--- src/rtl/fifo_pkg.sv ---
// Shared sizing defaults for the first-word-fall-through FIFO controller family.
// Capacity is 2**FIFO_DEPTH_LOG2 words. Both pointers wrap at this capacity.
package fifo_pkg;

    localparam int FIFO_WIDTH      = 40;
    localparam int FIFO_DEPTH_LOG2 = 10;
    localparam int FIFO_AFULL_TH   = 1000;
    localparam int FIFO_AEMPTY_TH  = 8;

    // Capacity in words, sized to the occupancy counter width (DEPTH_LOG2+1 bits).
    function automatic int unsigned fifo_capacity(input int unsigned depth_log2);
        return 32'd1 << depth_log2;
    endfunction

endpackage

--- src/rtl/fifo_fwft_ctrl_if.sv ---
// User write/pop bus, status flags and external single-port-read RAM hookup for fifo_fwft_ctrl.
// Master is the user/RAM side, slave is the controller.
interface fifo_fwft_ctrl_if #(
    parameter int WIDTH      = fifo_pkg::FIFO_WIDTH,
    parameter int DEPTH_LOG2 = fifo_pkg::FIFO_DEPTH_LOG2
);
    logic                  WE;
    logic [WIDTH-1:0]      DATA;
    logic                  RE;
    logic [WIDTH-1:0]      Q;
    logic                  FULL;
    logic                  AFULL;
    logic                  EMPTY;
    logic                  AEMPTY;
    logic                  OVERFLOW;
    logic                  UNDERFLOW;
    logic [DEPTH_LOG2:0]   COUNT;
    logic [DEPTH_LOG2-1:0] MEM_WADDR;
    logic [WIDTH-1:0]      MEM_WDATA;
    logic                  MEM_WE;
    logic [DEPTH_LOG2-1:0] MEM_RADDR;
    logic                  MEM_RE;
    logic [WIDTH-1:0]      MEM_RDATA;

    modport master (
        output WE, DATA, RE, MEM_RDATA,
        input  Q, FULL, AFULL, EMPTY, AEMPTY, OVERFLOW, UNDERFLOW, COUNT,
        input  MEM_WADDR, MEM_WDATA, MEM_WE, MEM_RADDR, MEM_RE
    );

    modport slave (
        input  WE, DATA, RE, MEM_RDATA,
        output Q, FULL, AFULL, EMPTY, AEMPTY, OVERFLOW, UNDERFLOW, COUNT,
        output MEM_WADDR, MEM_WDATA, MEM_WE, MEM_RADDR, MEM_RE
    );

endinterface

--- src/rtl/fifo_fwft_stage.sv ---
// Two-entry head/skid output stage fed by a 1-cycle-latency RAM read port.
// Head presents the FIFO front word. Skid absorbs a RAM word that arrives while head is held.
module fifo_fwft_stage #(
    parameter int WIDTH = fifo_pkg::FIFO_WIDTH
) (
    input  logic             clk,
    input  logic             rst_n,
    input  logic             pop,
    input  logic             issue,
    input  logic [WIDTH-1:0] rdata,
    output logic [WIDTH-1:0] head,
    output logic             head_vld,
    output logic [1:0]       occ,
    output logic             inflight
);

    logic [WIDTH-1:0] skid;
    logic             skid_vld;

    assign occ = {1'b0, head_vld} + {1'b0, skid_vld};

    // The issue rule upstream caps occupancy plus in-flight reads at two,
    // so an arriving word never finds both entries held without a pop.
    always_ff @(posedge clk) begin
        if (!rst_n) begin
            head     <= '0;
            head_vld <= 1'b0;
            skid     <= '0;
            skid_vld <= 1'b0;
            inflight <= 1'b0;
        end else begin
            inflight <= issue;
            if (pop) begin
                if (skid_vld) begin
                    head <= skid;
                    if (inflight) begin
                        skid <= rdata;
                    end else begin
                        skid_vld <= 1'b0;
                    end
                end else if (inflight) begin
                    head <= rdata;
                end else begin
                    head_vld <= 1'b0;
                end
            end else if (inflight) begin
                if (head_vld) begin
                    skid     <= rdata;
                    skid_vld <= 1'b1;
                end else begin
                    head     <= rdata;
                    head_vld <= 1'b1;
                end
            end
        end
    end

endmodule

--- src/rtl/fifo_fwft_ctrl.sv ---
// FWFT FIFO controller over an external 1-cycle-read RAM. Write to Q valid takes 3 cycles from empty.
// Writes are dropped while FULL (OVERFLOW) and pops are ignored while EMPTY (UNDERFLOW). One write and one pop per cycle are sustained.
module fifo_fwft_ctrl
    import fifo_pkg::*;
#(
    parameter int WIDTH      = FIFO_WIDTH,
    parameter int DEPTH_LOG2 = FIFO_DEPTH_LOG2,
    parameter int AFULL_TH   = FIFO_AFULL_TH,
    parameter int AEMPTY_TH  = FIFO_AEMPTY_TH
) (
    input  logic             CLK,
    input  logic             RESET_N,
    fifo_fwft_ctrl_if.slave  bus
);

    localparam int CW = DEPTH_LOG2 + 1;
    localparam logic [CW-1:0]         CNT_ONE    = CW'(1);
    localparam logic [DEPTH_LOG2-1:0] PTR_ONE    = DEPTH_LOG2'(1);
    localparam logic [CW-1:0]         CAP        = CW'(fifo_capacity(DEPTH_LOG2));
    localparam logic [CW-1:0]         AFULL_LVL  = CW'(AFULL_TH);
    localparam logic [CW-1:0]         AEMPTY_LVL = CW'(AEMPTY_TH);

    logic [DEPTH_LOG2-1:0] wptr;
    logic [DEPTH_LOG2-1:0] rptr;
    logic [CW-1:0]         ram_cnt;
    logic [CW-1:0]         ram_cnt_nxt;
    logic [CW-1:0]         count;
    logic [CW-1:0]         count_nxt;
    logic                  full_q;
    logic                  afull_q;
    logic                  aempty_q;
    logic                  ovf_q;
    logic                  udf_q;

    logic                  wr_acc;
    logic                  pop;
    logic                  issue;
    logic [2:0]            stage_load;

    logic [WIDTH-1:0]      head_dat;
    logic                  head_vld;
    logic [1:0]            occ;
    logic                  inflight;

    // ram_cnt only counts committed writes, so a read never targets the address written this cycle.
    always_comb begin
        wr_acc      = RESET_N && bus.WE && !full_q;
        pop         = RESET_N && bus.RE && head_vld;
        stage_load  = {1'b0, occ} + {2'b00, inflight};
        issue       = RESET_N && (ram_cnt != '0) &&
                      (stage_load < (pop ? 3'd3 : 3'd2));

        ram_cnt_nxt = ram_cnt;
        unique case ({wr_acc, issue})
            2'b10:   ram_cnt_nxt = ram_cnt + CNT_ONE;
            2'b01:   ram_cnt_nxt = ram_cnt - CNT_ONE;
            default: ram_cnt_nxt = ram_cnt;
        endcase

        count_nxt = count;
        unique case ({wr_acc, pop})
            2'b10:   count_nxt = count + CNT_ONE;
            2'b01:   count_nxt = count - CNT_ONE;
            default: count_nxt = count;
        endcase
    end

    always_ff @(posedge CLK) begin
        if (!RESET_N) begin
            wptr     <= '0;
            rptr     <= '0;
            ram_cnt  <= '0;
            count    <= '0;
            full_q   <= 1'b0;
            afull_q  <= 1'b0;
            aempty_q <= 1'b1;
            ovf_q    <= 1'b0;
            udf_q    <= 1'b0;
        end else begin
            if (wr_acc) begin
                wptr <= wptr + PTR_ONE;
            end
            if (issue) begin
                rptr <= rptr + PTR_ONE;
            end
            ram_cnt  <= ram_cnt_nxt;
            count    <= count_nxt;
            full_q   <= (count_nxt == CAP);
            afull_q  <= (count_nxt >= AFULL_LVL);
            aempty_q <= (count_nxt <= AEMPTY_LVL);
            ovf_q    <= bus.WE && full_q;
            udf_q    <= bus.RE && !head_vld;
        end
    end

    fifo_fwft_stage #(
        .WIDTH (WIDTH)
    ) u_stage (
        .clk      (CLK),
        .rst_n    (RESET_N),
        .pop      (pop),
        .issue    (issue),
        .rdata    (bus.MEM_RDATA),
        .head     (head_dat),
        .head_vld (head_vld),
        .occ      (occ),
        .inflight (inflight)
    );

    assign bus.MEM_WE    = wr_acc;
    assign bus.MEM_WADDR = wptr;
    assign bus.MEM_WDATA = bus.DATA;
    assign bus.MEM_RE    = issue;
    assign bus.MEM_RADDR = rptr;

    // EMPTY follows the head register, so Q is always valid whenever EMPTY is low.
    assign bus.Q         = head_dat;
    assign bus.EMPTY     = ~head_vld;
    assign bus.FULL      = full_q;
    assign bus.AFULL     = afull_q;
    assign bus.AEMPTY    = aempty_q;
    assign bus.OVERFLOW  = ovf_q;
    assign bus.UNDERFLOW = udf_q;
    assign bus.COUNT     = count;

endmodule
--- src/flat_wrapper.sv ---
// flat-port wrapper written by rule: the top's interface ports become plain ports
module fifo_fwft_ctrl_flat import fifo_pkg::*;
#(
    parameter int WIDTH      = FIFO_WIDTH,
    parameter int DEPTH_LOG2 = FIFO_DEPTH_LOG2,
    parameter int AFULL_TH   = FIFO_AFULL_TH,
    parameter int AEMPTY_TH  = FIFO_AEMPTY_TH
)
  (CLK, RESET_N, bus_WE, bus_DATA, bus_RE, bus_MEM_RDATA, bus_Q, bus_FULL, bus_AFULL, bus_EMPTY, bus_AEMPTY, bus_OVERFLOW, bus_UNDERFLOW, bus_COUNT, bus_MEM_WADDR, bus_MEM_WDATA, bus_MEM_WE, bus_MEM_RADDR, bus_MEM_RE);
  fifo_fwft_ctrl_if #(.WIDTH(WIDTH), .DEPTH_LOG2(DEPTH_LOG2)) bus_i ();
  input  logic CLK;
  input  logic RESET_N;
  input wire logic [$bits(bus_i.WE)-1:0] bus_WE;
  input wire logic [$bits(bus_i.DATA)-1:0] bus_DATA;
  input wire logic [$bits(bus_i.RE)-1:0] bus_RE;
  input wire logic [$bits(bus_i.MEM_RDATA)-1:0] bus_MEM_RDATA;
  output wire logic [$bits(bus_i.Q)-1:0] bus_Q;
  output wire logic [$bits(bus_i.FULL)-1:0] bus_FULL;
  output wire logic [$bits(bus_i.AFULL)-1:0] bus_AFULL;
  output wire logic [$bits(bus_i.EMPTY)-1:0] bus_EMPTY;
  output wire logic [$bits(bus_i.AEMPTY)-1:0] bus_AEMPTY;
  output wire logic [$bits(bus_i.OVERFLOW)-1:0] bus_OVERFLOW;
  output wire logic [$bits(bus_i.UNDERFLOW)-1:0] bus_UNDERFLOW;
  output wire logic [$bits(bus_i.COUNT)-1:0] bus_COUNT;
  output wire logic [$bits(bus_i.MEM_WADDR)-1:0] bus_MEM_WADDR;
  output wire logic [$bits(bus_i.MEM_WDATA)-1:0] bus_MEM_WDATA;
  output wire logic [$bits(bus_i.MEM_WE)-1:0] bus_MEM_WE;
  output wire logic [$bits(bus_i.MEM_RADDR)-1:0] bus_MEM_RADDR;
  output wire logic [$bits(bus_i.MEM_RE)-1:0] bus_MEM_RE;
  assign bus_i.WE = bus_WE;
  assign bus_i.DATA = bus_DATA;
  assign bus_i.RE = bus_RE;
  assign bus_i.MEM_RDATA = bus_MEM_RDATA;
  assign bus_Q = bus_i.Q;
  assign bus_FULL = bus_i.FULL;
  assign bus_AFULL = bus_i.AFULL;
  assign bus_EMPTY = bus_i.EMPTY;
  assign bus_AEMPTY = bus_i.AEMPTY;
  assign bus_OVERFLOW = bus_i.OVERFLOW;
  assign bus_UNDERFLOW = bus_i.UNDERFLOW;
  assign bus_COUNT = bus_i.COUNT;
  assign bus_MEM_WADDR = bus_i.MEM_WADDR;
  assign bus_MEM_WDATA = bus_i.MEM_WDATA;
  assign bus_MEM_WE = bus_i.MEM_WE;
  assign bus_MEM_RADDR = bus_i.MEM_RADDR;
  assign bus_MEM_RE = bus_i.MEM_RE;
  fifo_fwft_ctrl #(.WIDTH(WIDTH), .DEPTH_LOG2(DEPTH_LOG2), .AFULL_TH(AFULL_TH), .AEMPTY_TH(AEMPTY_TH)) u_core (.CLK(CLK), .RESET_N(RESET_N), .bus(bus_i));
endmodule
--- config.mk ---
export PLATFORM = ihp-sg13g2
export DESIGN_NAME = fifo_fwft_ctrl_flat
export DESIGN_NICKNAME = d
export VERILOG_FILES = /design/src/rtl/fifo_pkg.sv /design/src/rtl/fifo_fwft_ctrl_if.sv /design/src/rtl/fifo_fwft_stage.sv /design/src/rtl/fifo_fwft_ctrl.sv /design/src/flat_wrapper.sv
export SDC_FILE = /design/constraint.sdc
export NUM_CORES = 1
export LEC_CHECK = 0
export BUFFER_PORTS_ARGS = -buffer_cell sg13g2_buf_2
export CAP_MARGIN = 20
export CELL_PAD_IN_SITES_DETAIL_PLACEMENT = 0
export CELL_PAD_IN_SITES_GLOBAL_PLACEMENT = 1
export CORE_MARGIN = 24
export CORE_UTILIZATION = 42
export DETAILED_ROUTE_END_ITERATION = 12
export GPL_ROUTABILITY_DRIVEN = 0
export GPL_TIMING_DRIVEN = 0
export PLACE_DENSITY_LB_ADDON = 0.1
export SLEW_MARGIN = 20
export SYNTH_ARGS = -nofsm -noshare
export SYNTH_HDL_FRONTEND = slang
export SYNTH_SLANG_ARGS = --single-unit
--- constraint.sdc ---
create_clock -name CLK -period 2.1 [get_ports CLK]
set_clock_uncertainty 0.2 [all_clocks]
set_input_delay 0 -clock CLK [delete_from_list [all_inputs] [get_ports CLK]]
set_output_delay 0 -clock CLK [all_outputs]
set_load 0.03 [all_outputs]
== After elaboration in Yosys (flattened, before gate mapping) ==
Index checks and enable logic that the tools add are counted.
Storage, ports and cells
  output and inout bits: 119
  latch bits: 0
  memory bits (writable): 0
  memory bits (read-only): 0
  logic and storage cells: 76
  memories kept: 0
  flip-flop bits (word level): 130
  input bits: 84
Operators by class
  div/mod/pow operators: 0
  bitwise operators: 1
  add/subtract/negate cells: 8
  multipliers: 0
  multiplexer cells: 21
  reduce and logical (&&, ||, !) cells: 19
  $lt $le $gt $ge: 3
  shifts and indexed selects: 0
  equal/unequal tests: 10
Operator list (number)
  40-bit 2-to-1 mux: 9
  11-bit one-hot mux with 2 select lines: 2
  11-bit by 1-bit adder with 11-bit output, second input constant: 2
  11-bit by 1-bit subtractor with 11-bit output, second input constant: 2
  10-bit by 1-bit adder with 10-bit output, second input constant: 2
  11-bit == test, second input constant: 1
  11-bit by 10-bit greater-or-equal comparator with 1-bit output, second input constant: 1
  11-bit by 4-bit <= comparator with 1-bit output, second input constant: 1
  11-bit nonzero test: 1
  1-bit 2-to-1 mux: 10
  1-bit logical AND: 8
  2-bit != test, second input constant: 4
  2-bit nonzero test: 4
  3-bit AND reduction: 2
  2-bit by 1-bit == test with 1-bit output, second input constant: 2
  2-bit == test, second input constant: 2
  4-bit AND reduction: 1
  2-bit by 1-bit adder with 3-bit output: 1
  3-bit less-than comparator: 1
  1-bit by 1-bit adder with 2-bit output: 1
  1-bit zero test: 2
  2-bit by 1-bit != test with 1-bit output, second input constant: 1
  2-bit AND reduction: 1
  1-bit NOT: 1

== Longest topological paths before layout ==
Gate-level depths: netlist of run 1.
  word-level depth: 7
  gate-level depth with buffers: 9
  mapped depth without buffers: 6

== By module ==
From an unflattened synthesis of run 1, not the netlist that was laid out.
Second synthesis, totals
  cell total of the unflattened synthesis: 792
  area total of the unflattened synthesis: 13497.1 µm²
Modules (own cells, without submodules)
  fifo_fwft_stage: cells each 430, seq. area each 4066.1 µm², instances 1, area an instance 8075.9 µm²
  fifo_fwft_ctrl: cells each 362, seq. area each 2302.5 µm², instances 1, area an instance 5421.2 µm²

== Worst setup path before layout of run 1 ==
No wires, ideal clock.
  path type: register -> register
  from: register u_core.count[2], in the netlist u_core.bus.COUNT[2]
  to: register u_core.full_q, in the netlist u_core.bus.FULL
  arrival time: 1271 ps
  buffers on the path: 2
  stages on the path, launching flop included: 9
  library setup time: 128 ps
  period minus slack after synthesis: 1599 ps
  setup slack: 501 ps
  data required time: 1772 ps
  path through: dfrbpq_1 -> buf_8 -> or4_1 -> buf_4 -> or4_1 -> nor4_2 -> or3_1 -> nand3_1 -> nor3_2
Between the ends
  longest elaborated chain between the ends: 3
  elaborated cells on any way between the ends: 4
  those cells by class: add/sub: 2; eq/ne: 1; mux: 1
RTL lines
  start, declared: line fifo_fwft_ctrl.sv:27  | logic [CW-1:0] count;
  start signal, assigned: line fifo_fwft_ctrl.sv:87  | count <= count_nxt;
  11-bit by 1-bit subtractor with 11-bit output or 11-bit by 1-bit adder with 11-bit output (tied branches): line fifo_fwft_ctrl.sv:63, fifo_fwft_ctrl.sv:62
  11-bit one-hot mux with 2 select lines *: line fifo_fwft_ctrl.sv:61  | unique case ({wr_acc, pop})
  11-bit == test *: line fifo_fwft_ctrl.sv:88  | full_q <= (count_nxt == CAP);
  end signal, assigned: line fifo_fwft_ctrl.sv:88
  end, declared: line fifo_fwft_ctrl.sv:29  | logic full_q;
Mark *: on every way between the ends. The rest lies on a longest branch, timed or not.
A chain may end at the register's enable or synchronous reset.

== Worst setup path after layout of run 1 ==
  from: input RESET_N
  to: register u_core.afull_q, in the netlist u_core.bus.AFULL
Between the ends
  longest elaborated chain between the ends: 5
  elaborated cells on any way between the ends: 8
  those cells by class: order compare: 1; eq/ne: 2; mux: 1; reduce/logical: 4
RTL lines
  start, declared: line flat_wrapper.sv:12  | input logic RESET_N;
  1-bit logical AND (on tied branches) (2 in a row): line fifo_fwft_ctrl.sv:48, fifo_fwft_ctrl.sv:47
  2-bit by 1-bit == test with 1-bit output or 2-bit == test (tied branches): line fifo_fwft_ctrl.sv:61
  11-bit one-hot mux with 2 select lines: line fifo_fwft_ctrl.sv:61
  11-bit by 10-bit greater-or-equal comparator with 1-bit output: line fifo_fwft_ctrl.sv:89  | afull_q <= (count_nxt >= AFULL_LVL);
  end signal, assigned: line fifo_fwft_ctrl.sv:89
  end, declared: line fifo_fwft_ctrl.sv:30  | logic afull_q;
Parallel ways exist; a longest one is shown, timed or not.

==> impl_metrics.toml, run 1 <==
[status]
status = "finished, violations left"
violations = "fanout limit"

[setup_path]
crit_type = "input pin to flip-flop"
cp_max_fo = 8
cp-start-kind = "input pin"
required_ps = 2130
cp-end-kind = "flip-flop"
arrival_ps = 1890

[timing]
fin_ws_ps = 239
whs_ps = 14.6
drv_fanout = 1
tightest_slew_ps = 341
slew_headroom = 0.864
setup_viol = 0
layout_min_cycle_time_ps = 1860
rsz0062_at_grt = "false"
finalHoldViolCount = 0
slew_viol_final = 0
finalCritPeriodShare = 0.886
max_freq_mhz = 537
setup_tns_ps = 0

[logic_synthesis]
ys_ff_latch = 130
ys.flop_type = "dfrbpq_1"
ys_seq_area_frac = 0.493
yosys.area.top_type = "dfrbpq_1"
synthDistinctLibCells = 37
netlist.area_leader.share = 0.493
synth.area.top_cells = "dfrbpq_1, mux2_1, nand2_1"
syn_inst = 800
syn_avg_cell_area_um2 = 16.2
syn-cell-area_mm2 = 0.0129
yosys_warnings = 1

[floorplanning]
coreArea_mm2 = 0.0298
n_tap_cell = 0
die_w_um = 223
start_util = 0.434
dieArea_mm2 = 0.0499
num_io_pins = 203
die_y_um = 223
fp-row-count = 45

[final_layout]
final_common_cell = "buf_2"
final_area_mm2 = 0.0185
layout_common_cells = "buf_2, dfrbpq_1, tiehi"
diodes = 0
fin_nets = 1351
syn2layout_area_growth_pct = 43.2
drive_gt1_frac = 0.197

[hold_path]
min_path_type = "input pin to flip-flop"

[global_route]
grt_antenna_before_repair = 0
grtUsageTotal = 0.0857
overflow = 0
grt_pass1_wl_mm = 49.3
grt_max_degree = 17
first_global_vias = 7005

[routing]
num_vias = 6625
remaining_drc_errors = 0
drt-pass1-iter-count = 4
wirelength_mm = 32.5
ant_nets = 0
wl_metal2_mm = 18.2
vias_per_cell = 5.23
dr_wl_metal4_um = 739
wire_per_inst_um = 25.7
metal3_length_mm = 13.6
drt-initial-drc-count = 226

[placed_design]
port-buffer-count = 161
placed_area_mm2 = 0.0156
preCtsSetupSlack_ps = 261
dpl.hpwl_mm = 24.7

[power_and_ir_drop]
leakagePower_nw = 836
power_switching_mw = 2.40
ir_drop_v = 0.0150
p_per_area_mw_per_mm2 = 516
pwr-share-seq = 0.434
power.internal_mw = 7.16
comb_power_share = 0.234
swShare = 0.251
pwr-share-clk = 0.332

[cts]
htreeDepth = 5
clock_path_buffers = 3
cts_tree = "built"
cts_resized = 0
cts.clk_slew.worst_paths_ps = 20
cts.sinks = 130
postCtsSetupBuffers = 0
cts_made_buffers = 49
cts_hold_buf = 84
root_buffer = "buf_8"
insertion_delay_ps = 370

[flow_run]
maxCapViolations = 0
## routing by layer
layer | track usage | part of all wire | up-vias
Metal3 | 0.131 | 0.42 | 70
Metal4 | 0.00241 | 0.023 | 0
Metal5 | 0 | 0 | -
Metal1 | - | - | 3571
Metal2 | 0.219 | 0.56 | 2984
## per-stage QoR
step	utilization	cells	power [mW]
after floorplan	-	929	5.59
after global placement	0.514	1090	6.23
after detailed placement	0.524	1132	6.31
after CTS	0.621	1267	9.61
after global routing	0.621	1267	9.97
final	0.621	1267	9.56
## power groups by stage
| stage | registers [mW] | logic, mW | clock network (mW) |
|---|---|---|---|
| detailed placement | 4.18 | 2.14 | 0 |
| CTS | 4.15 | 2.25 | 3.20 |
| finish | 4.15 | 2.23 | 3.17 |
| global route | 4.18 | 2.44 | 3.34 |
| floorplan | 4.41 | 1.18 | 0 |
| global placement | 4.17 | 2.06 | 0 |
## Yosys cell counts, drive strengths merged (9+ instances only)
| cell | n |
|---|---|
| dfrbpq | 130 |
| and2 | 55 |
| and3 | 9 |
| o21ai | 55 |
| nand4 | 16 |
| nor2 | 94 |
| inv | 19 |
| nor4 | 12 |
| buf | 102 |
| nand3 | 57 |
| nand2 | 98 |
| a22oi | 11 |
| nor3 | 13 |
| a21oi | 11 |
| xnor2 | 14 |
| mux2 | 48 |
| xor2 | 16 |
## sequential cells by signal, indices dropped and copies added (netlist names)
register and cells:
u_core.bus.COUNT 11, u_core.ram_cnt 11, u_core.u_stage.skid 40, u_core.bus.FULL 1
u_core.bus.UNDERFLOW 1, u_core.u_stage.skid_vld 1, u_core.bus.AEMPTY 1, u_core.u_stage.head_vld 1
u_core.bus.MEM_WADDR 10, u_core.bus.MEM_RADDR 10, u_core.bus.OVERFLOW 1, u_core.u_stage.head 40
u_core.bus.AFULL 1, u_core.u_stage.inflight 1
## logic make-up after synthesis
logic type      after synthesis  synth area share
simple gates                382             0.260
flops                       130             0.493
xor+xnor                     30            0.0337
compound gates               88            0.0675
mux                          48            0.0674
buf+inv                     121            0.0780
other cells                   1          0.000561
## worst max-delay path, cell delays in order
cell	delay (ps)
dlygate4sd3_1	340
buf_2	100
buf_4	100
buf_1	190
inv_4	60
buf_1	170
nor3_1	330
a22oi_1	160
mux2_1	170
nand3b_1	140
o21ai_1	110
## final timing paths
path	startpoint	to	slack [ps]	cells after the start
setup reg to reg	u_core.u_stage.head_vld	u_core.bus.AFULL	310	9
hold / removal	bus_WE	u_core.bus.OVERFLOW	10	3
hold reg to reg	u_core.ram_cnt[10]	u_core.ram_cnt[10]	100	2
setup / recovery	RESET_N	u_core.bus.AFULL	240	11
## cell type report
| class | count | area, um2 |
|---|---|---|
| clock buffer | 49 | 1500 |
| tie | 130 | 943 |
| buffer | 102 | 896 |
| timing repair buffer | 287 | 3140 |
| clock inverter | 2 | 10.9 |
| sequential | 130 | 6370 |
| fill | 1569 | 11300 |
| inverter | 19 | 112 |
| multi-input combinational | 548 | 5540 |
Note: power is estimated with default switching activity, not from simulation.
==> inputs of run 2 (changes only) <==
==> constraint.sdc (replaced) <==
create_clock -name CLK -period 2.1 [get_ports CLK]
set_clock_uncertainty 0.2 [all_clocks]
set_input_delay 0 -clock CLK [delete_from_list [all_inputs] [get_ports CLK]]
set_output_delay 0 -clock CLK [all_outputs]
set_load 0.01 [all_outputs]
==> run 2 against run 1 <==
  * Total power fell by 2.7%
  * Combinational power fell by 12%
  * Cell count did not move
  * Wire length rose by 0.11%
  * Design area did not move
  * Maximum frequency rose by 1.2%
  * Clock-buffer cell count did not move
  * First-iteration DRC count fell by 3.5%
  * Sequential share of layout area did not move
  * Largest cell class unchanged
  * Largest power group unchanged
  * Global-route usage did not move
  * The flow still finishes with violations (fanout limit)
  * Critical endpoint unchanged
==> impl_metrics.toml, run 2 (synthesis gave the netlist of run 1 again) <==
[setup_path]
path_buf_inv = 6
slowest_stage = "dlygate4sd3_1"
worst_r2r_startpoint = "u_core.u_stage.head_vld"
slowest_delay_ps = 340
cp_max_fo = 8
cpMostUsedCell = "buf_1"
reg2regPathDepth = 10
required_ps = 2130
crit_family = "buffers and inverters"
cp-end-kind = "flip-flop"
arrival_ps = 1870
r2r_setup_slack_ps = 310
rr_endpoint = "u_core.bus.FULL"
worstPathCellList = "dlygate4sd3_1 -> buf_2 -> buf_4 -> buf_1 -> inv_4 -> buf_1 -> nor3_1 -> a22oi_1 -> mux2_1 -> nand3b_1 -> o21ai_1"
cp-start-kind = "input pin"
crit_type = "input pin to flip-flop"

[timing]
setup_viol = 0
finalHoldViolCount = 0
slew_viol_final = 0
finalCritPeriodShare = 0.875
rsz0062_at_grt = "false"
setup_tns_ps = 0
max_freq_mhz = 544
slew_headroom = 0.871
layout_min_cycle_time_ps = 1840
whs_ps = 14.3
tightest_slew_ps = 324
drv_fanout = 1

[hold_path]
hold_depth = 3
min_path_type = "input pin to flip-flop"
hold_path_end = "u_core.bus.OVERFLOW"
min-delay-start = "bus_WE"

[cts]
cts_made_buffers = 49
htreeDepth = 5
cts_tree = "built"
cts.clk_slew.worst_paths_ps = 20
clock_path_buffers = 3
insertion_delay_ps = 370
cts.sinks = 130
root_buffer = "buf_8"
postCtsSetupBuffers = 0

[power_and_ir_drop]
comb_power_share = 0.212
pwr-share-clk = 0.341
swShare = 0.231
p_per_area_mw_per_mm2 = 502
leakagePower_nw = 836
finalPower_mw = 9.30
pwr-share-seq = 0.446
power_switching_mw = 2.14
ir_drop_v = 0.0150
power.internal_mw = 7.15

[routing]
ant_nets = 0
wirelength_mm = 32.6
remaining_drc_errors = 0
drt-pass1-iter-count = 4
num_vias = 6627
vias_per_cell = 5.23
wire_per_inst_um = 25.7
drt-initial-drc-count = 218

[floorplanning]
die_w_um = 223
dieArea_mm2 = 0.0499
n_tap_cell = 0
fp-row-count = 45
coreArea_mm2 = 0.0298
start_util = 0.434
die_y_um = 223
num_io_pins = 203

[final_layout]
final_common_cell = "buf_2"
layout_common_cells = "buf_2, dfrbpq_1, tiehi"
diodes = 0
drive_gt1_frac = 0.197
fin_nets = 1351
syn2layout_area_growth_pct = 43.2
largestRegisters = "u_core.u_stage.head (40), u_core.u_stage.skid (40)"

[status]
violations = "fanout limit"
status = "finished, violations left"

[flow_run]
maxCapViolations = 0

[global_route]
first_global_vias = 7005
grt_pass1_wl_mm = 49.3
grt_max_degree = 17
overflow = 0
grt_antenna_before_repair = 0
grtUsageTotal = 0.0857

[placed_design]
dpl.hpwl_mm = 24.7
port-buffer-count = 161
==> run 2: how the worst max path moves through the flow <==
stage,depth (start not counted),from,endpoint
floorplan,8,u_core.bus.COUNT[2],u_core.bus.FULL
global placement,7,u_core.u_stage.head_vld,u_core.bus.AFULL
detailed placement,10,RESET_N,u_core.bus.AFULL
CTS,11,RESET_N,u_core.bus.AFULL
global route,11,RESET_N,u_core.bus.AFULL
finish,11,RESET_N,u_core.bus.AFULL
==> run 2: what timing repair did <==
action / 4_1_cts / 5_1_grt
hold buffers: 84 / 0
endpoints found under the hold margin: 138 / 0
resized for setup: 0 / 0
==> run 2: worst register-to-register path: stages, from the launching register on <==
cell	delay, ps
dfrbpq_1	170
buf_4	110
and2_1	140
buf_8	100
buf_1	160
nand3_1	110
buf_2	130
nor4_2	150
or3_1	120
nand3_1	160
nor3_2	110
==> run 2: metal layers <==
layer   vias to the layer above  wire [um]  track usage
Metal5                        -          0            0
Metal4                        0        713      0.00241
Metal3                       77      13600        0.131
Metal1                     3567          -            -
Metal2                     2983      18200        0.219
==> run 2: stage by stage <==
stage	setup slack (ps)	cells	util	area, um2
2_1_floorplan	573	929	-	13900
5_1_grt	135	1267	0.621	18500
3_3_place_gp	411	1090	0.514	15300
6_report	262	1267	0.621	18500
4_1_cts	258	1267	0.621	18500
3_5_place_dp	261	1132	0.524	15600
==> run 2: power by group through the flow <==
stage	Sequential, mW	Combinational [mW]	Clock (mW)
final	4.15	1.97	3.17
after global routing	4.18	2.18	3.34
after CTS	4.15	1.99	3.20
after detailed placement	4.18	1.88	0
after global placement	4.17	1.80	0
after floorplan	4.20	1.14	0
==> run 2: area by class of cell <==
type | instances | area, um2
inverters | 19 | 112
flip-flops and latches | 130 | 6370
plain buffers | 102 | 896
multi-input cells | 548 | 5540
tie cells | 130 | 943
clock buffers | 49 | 1500
fillers | 1569 | 11300
clock inverters | 2 | 10.9
repair buffers | 287 | 3140
==> inputs of run 3 (changes only) <==
Settings changed: PLACE_DENSITY_LB_ADDON 0.1 to 0.3.
==> run 3 against run 2 <==
  * The run still ends with fanout limit unresolved
  * Cell count stayed put
  * Combinational power about the same
  * Critical endpoint is now u_core.u_stage.head[32]
  * Clock power hardly changed
  * Critical path depth is the same
  * Largest power group unchanged
  * Hold slack better by 3.2 ps
  * Via count decreased by 0.12%
  * Critical path type unchanged
==> impl_metrics.toml, run 3 (synthesis gave the netlist of run 1 again) <==
[power_and_ir_drop]
pwr-share-seq = 0.446
power_switching_mw = 2.15
ir_drop_v = 0.00695
comb_power_share = 0.213
power.internal_mw = 7.15
pwr-share-clk = 0.341
swShare = 0.231
leakagePower_nw = 842
p_per_area_mw_per_mm2 = 502

[timing]
slew_headroom = 0.862
setup_viol = 0
drv_fanout = 1
layout_min_cycle_time_ps = 1820
max_freq_mhz = 550
setup_tns_ps = 0
fin_ws_ps = 282
whs_ps = 17.5
finalHoldViolCount = 0
tightest_slew_ps = 346
slew_viol_final = 0
rsz0062_at_grt = "false"
finalCritPeriodShare = 0.866

[final_layout]
largestRegisters = "u_core.u_stage.head (40), u_core.u_stage.skid (40)"
fin_nets = 1351
utilization = 0.621
syn2layout_area_growth_pct = 43.2
final_common_cell = "buf_2"
drive_gt1_frac = 0.197
final_area_mm2 = 0.0185
diodes = 0
layout_common_cells = "buf_2, dfrbpq_1, tiehi"

[cts]
insertion_delay_ps = 370
cts_made_buffers = 49
cts_resized = 0
clock_path_buffers = 3
cts_hold_buf = 84
root_buffer = "buf_8"
cts_tree = "built"
postCtsSetupBuffers = 0
cts.sinks = 130
cts.clk_slew.worst_paths_ps = 20
htreeDepth = 5

[setup_path]
reg2regPathDepth = 9
crit_end = "u_core.u_stage.head[32]"
r2r_setup_slack_ps = 340
rr_endpoint = "u_core.bus.FULL"
required_ps = 2130
crit_type = "input pin to flip-flop"
cp-start-kind = "input pin"
cp-end-kind = "flip-flop"
cp_max_fo = 8
worst_r2r_startpoint = "u_core.bus.COUNT[1]"
arrival_ps = 1850
critPathLaunch = "RESET_N"

[routing]
wire_per_inst_um = 25.5
wirelength_mm = 32.3
ant_nets = 0
num_vias = 6619
drt-pass1-iter-count = 4
drt-initial-drc-count = 313
vias_per_cell = 5.22
remaining_drc_errors = 0

[floorplanning]
n_tap_cell = 0
num_io_pins = 203
coreArea_mm2 = 0.0298
die_w_um = 223
dieArea_mm2 = 0.0499
start_util = 0.434
die_y_um = 223
fp-row-count = 45

[global_route]
grtUsageTotal = 0.0842
use_metal3 = 0.122
overflow = 0
busiest_layer = "Metal2"
grt_antenna_before_repair = 0
grtUsagemetal2 = 0.225
grt_pass1_wl_mm = 48.6
grt_max_degree = 17
metal4_usage = 0.000430
first_global_vias = 6852

[status]
violations = "fanout limit"
status = "finished, violations left"

[placed_design]
placed_area_mm2 = 0.0156
preCtsSetupSlack_ps = 248
port-buffer-count = 161
dpl.hpwl_mm = 24.2

[hold_path]
min_path_type = "input pin to flip-flop"

[flow_run]
maxCapViolations = 0
## run 3: cell counts in the layout (fill, tap and decap cells not counted)
Identical to the previous run, type by type.
## run 3: cell type report
class                      instances  area (um2)
buffer                           102         896
timing repair buffer             287        3140
inverter                          19         112
tie                              130         943
sequential                       130        6370
multi-input combinational        548        5540
clock buffer                      49        1500
clock inverter                     2        10.9
fill                            1526       11300
## run 3: layer usage
metal   share of wire  wire length, um
Metal2           0.59            19000
Metal3           0.40            12900
Metal4          0.011              348
Metal5              0                0
## run 3: worst max-delay path: stages
cell and delay [ps]:
dlygate4sd3_1 360, buf_2 90, buf_4 80, buf_1 170, inv_4 50, buf_1 190
buf_4 160, buf_1 180, buf_1 200, buf_1 280, nor2_1 90
## run 3: power by group through the flow
stage	Combinational (mW)	Clock (mW)	Sequential, mW
CTS	1.99	3.20	4.15
global placement	1.81	0	4.16
floorplan	1.14	0	4.20
detailed placement	1.88	0	4.17
global route	2.20	3.32	4.19
finish	1.98	3.17	4.15
## run 3: worst min-delay path by stage
stage                       startpoint             endpoint  slack, ps  depth (start not counted)
after floorplan            bus_DATA[0]     bus_MEM_WDATA[0]       -130                          1
after global placement    bus_DATA[33]    bus_MEM_WDATA[33]        -70                          2
after detailed placement  bus_DATA[28]    bus_MEM_WDATA[28]        -70                          2
after CTS                       bus_WE  u_core.bus.OVERFLOW          5                          3
after global routing            bus_WE  u_core.bus.OVERFLOW        0.6                          3
final                           bus_WE  u_core.bus.OVERFLOW         20                          3
## run 3: per-stage QoR
stage,total power [mW],instances
floorplan,5.34,929
global route,9.70,1267
CTS,9.34,1267
global placement,5.97,1090
detailed placement,6.05,1132
finish,9.30,1267
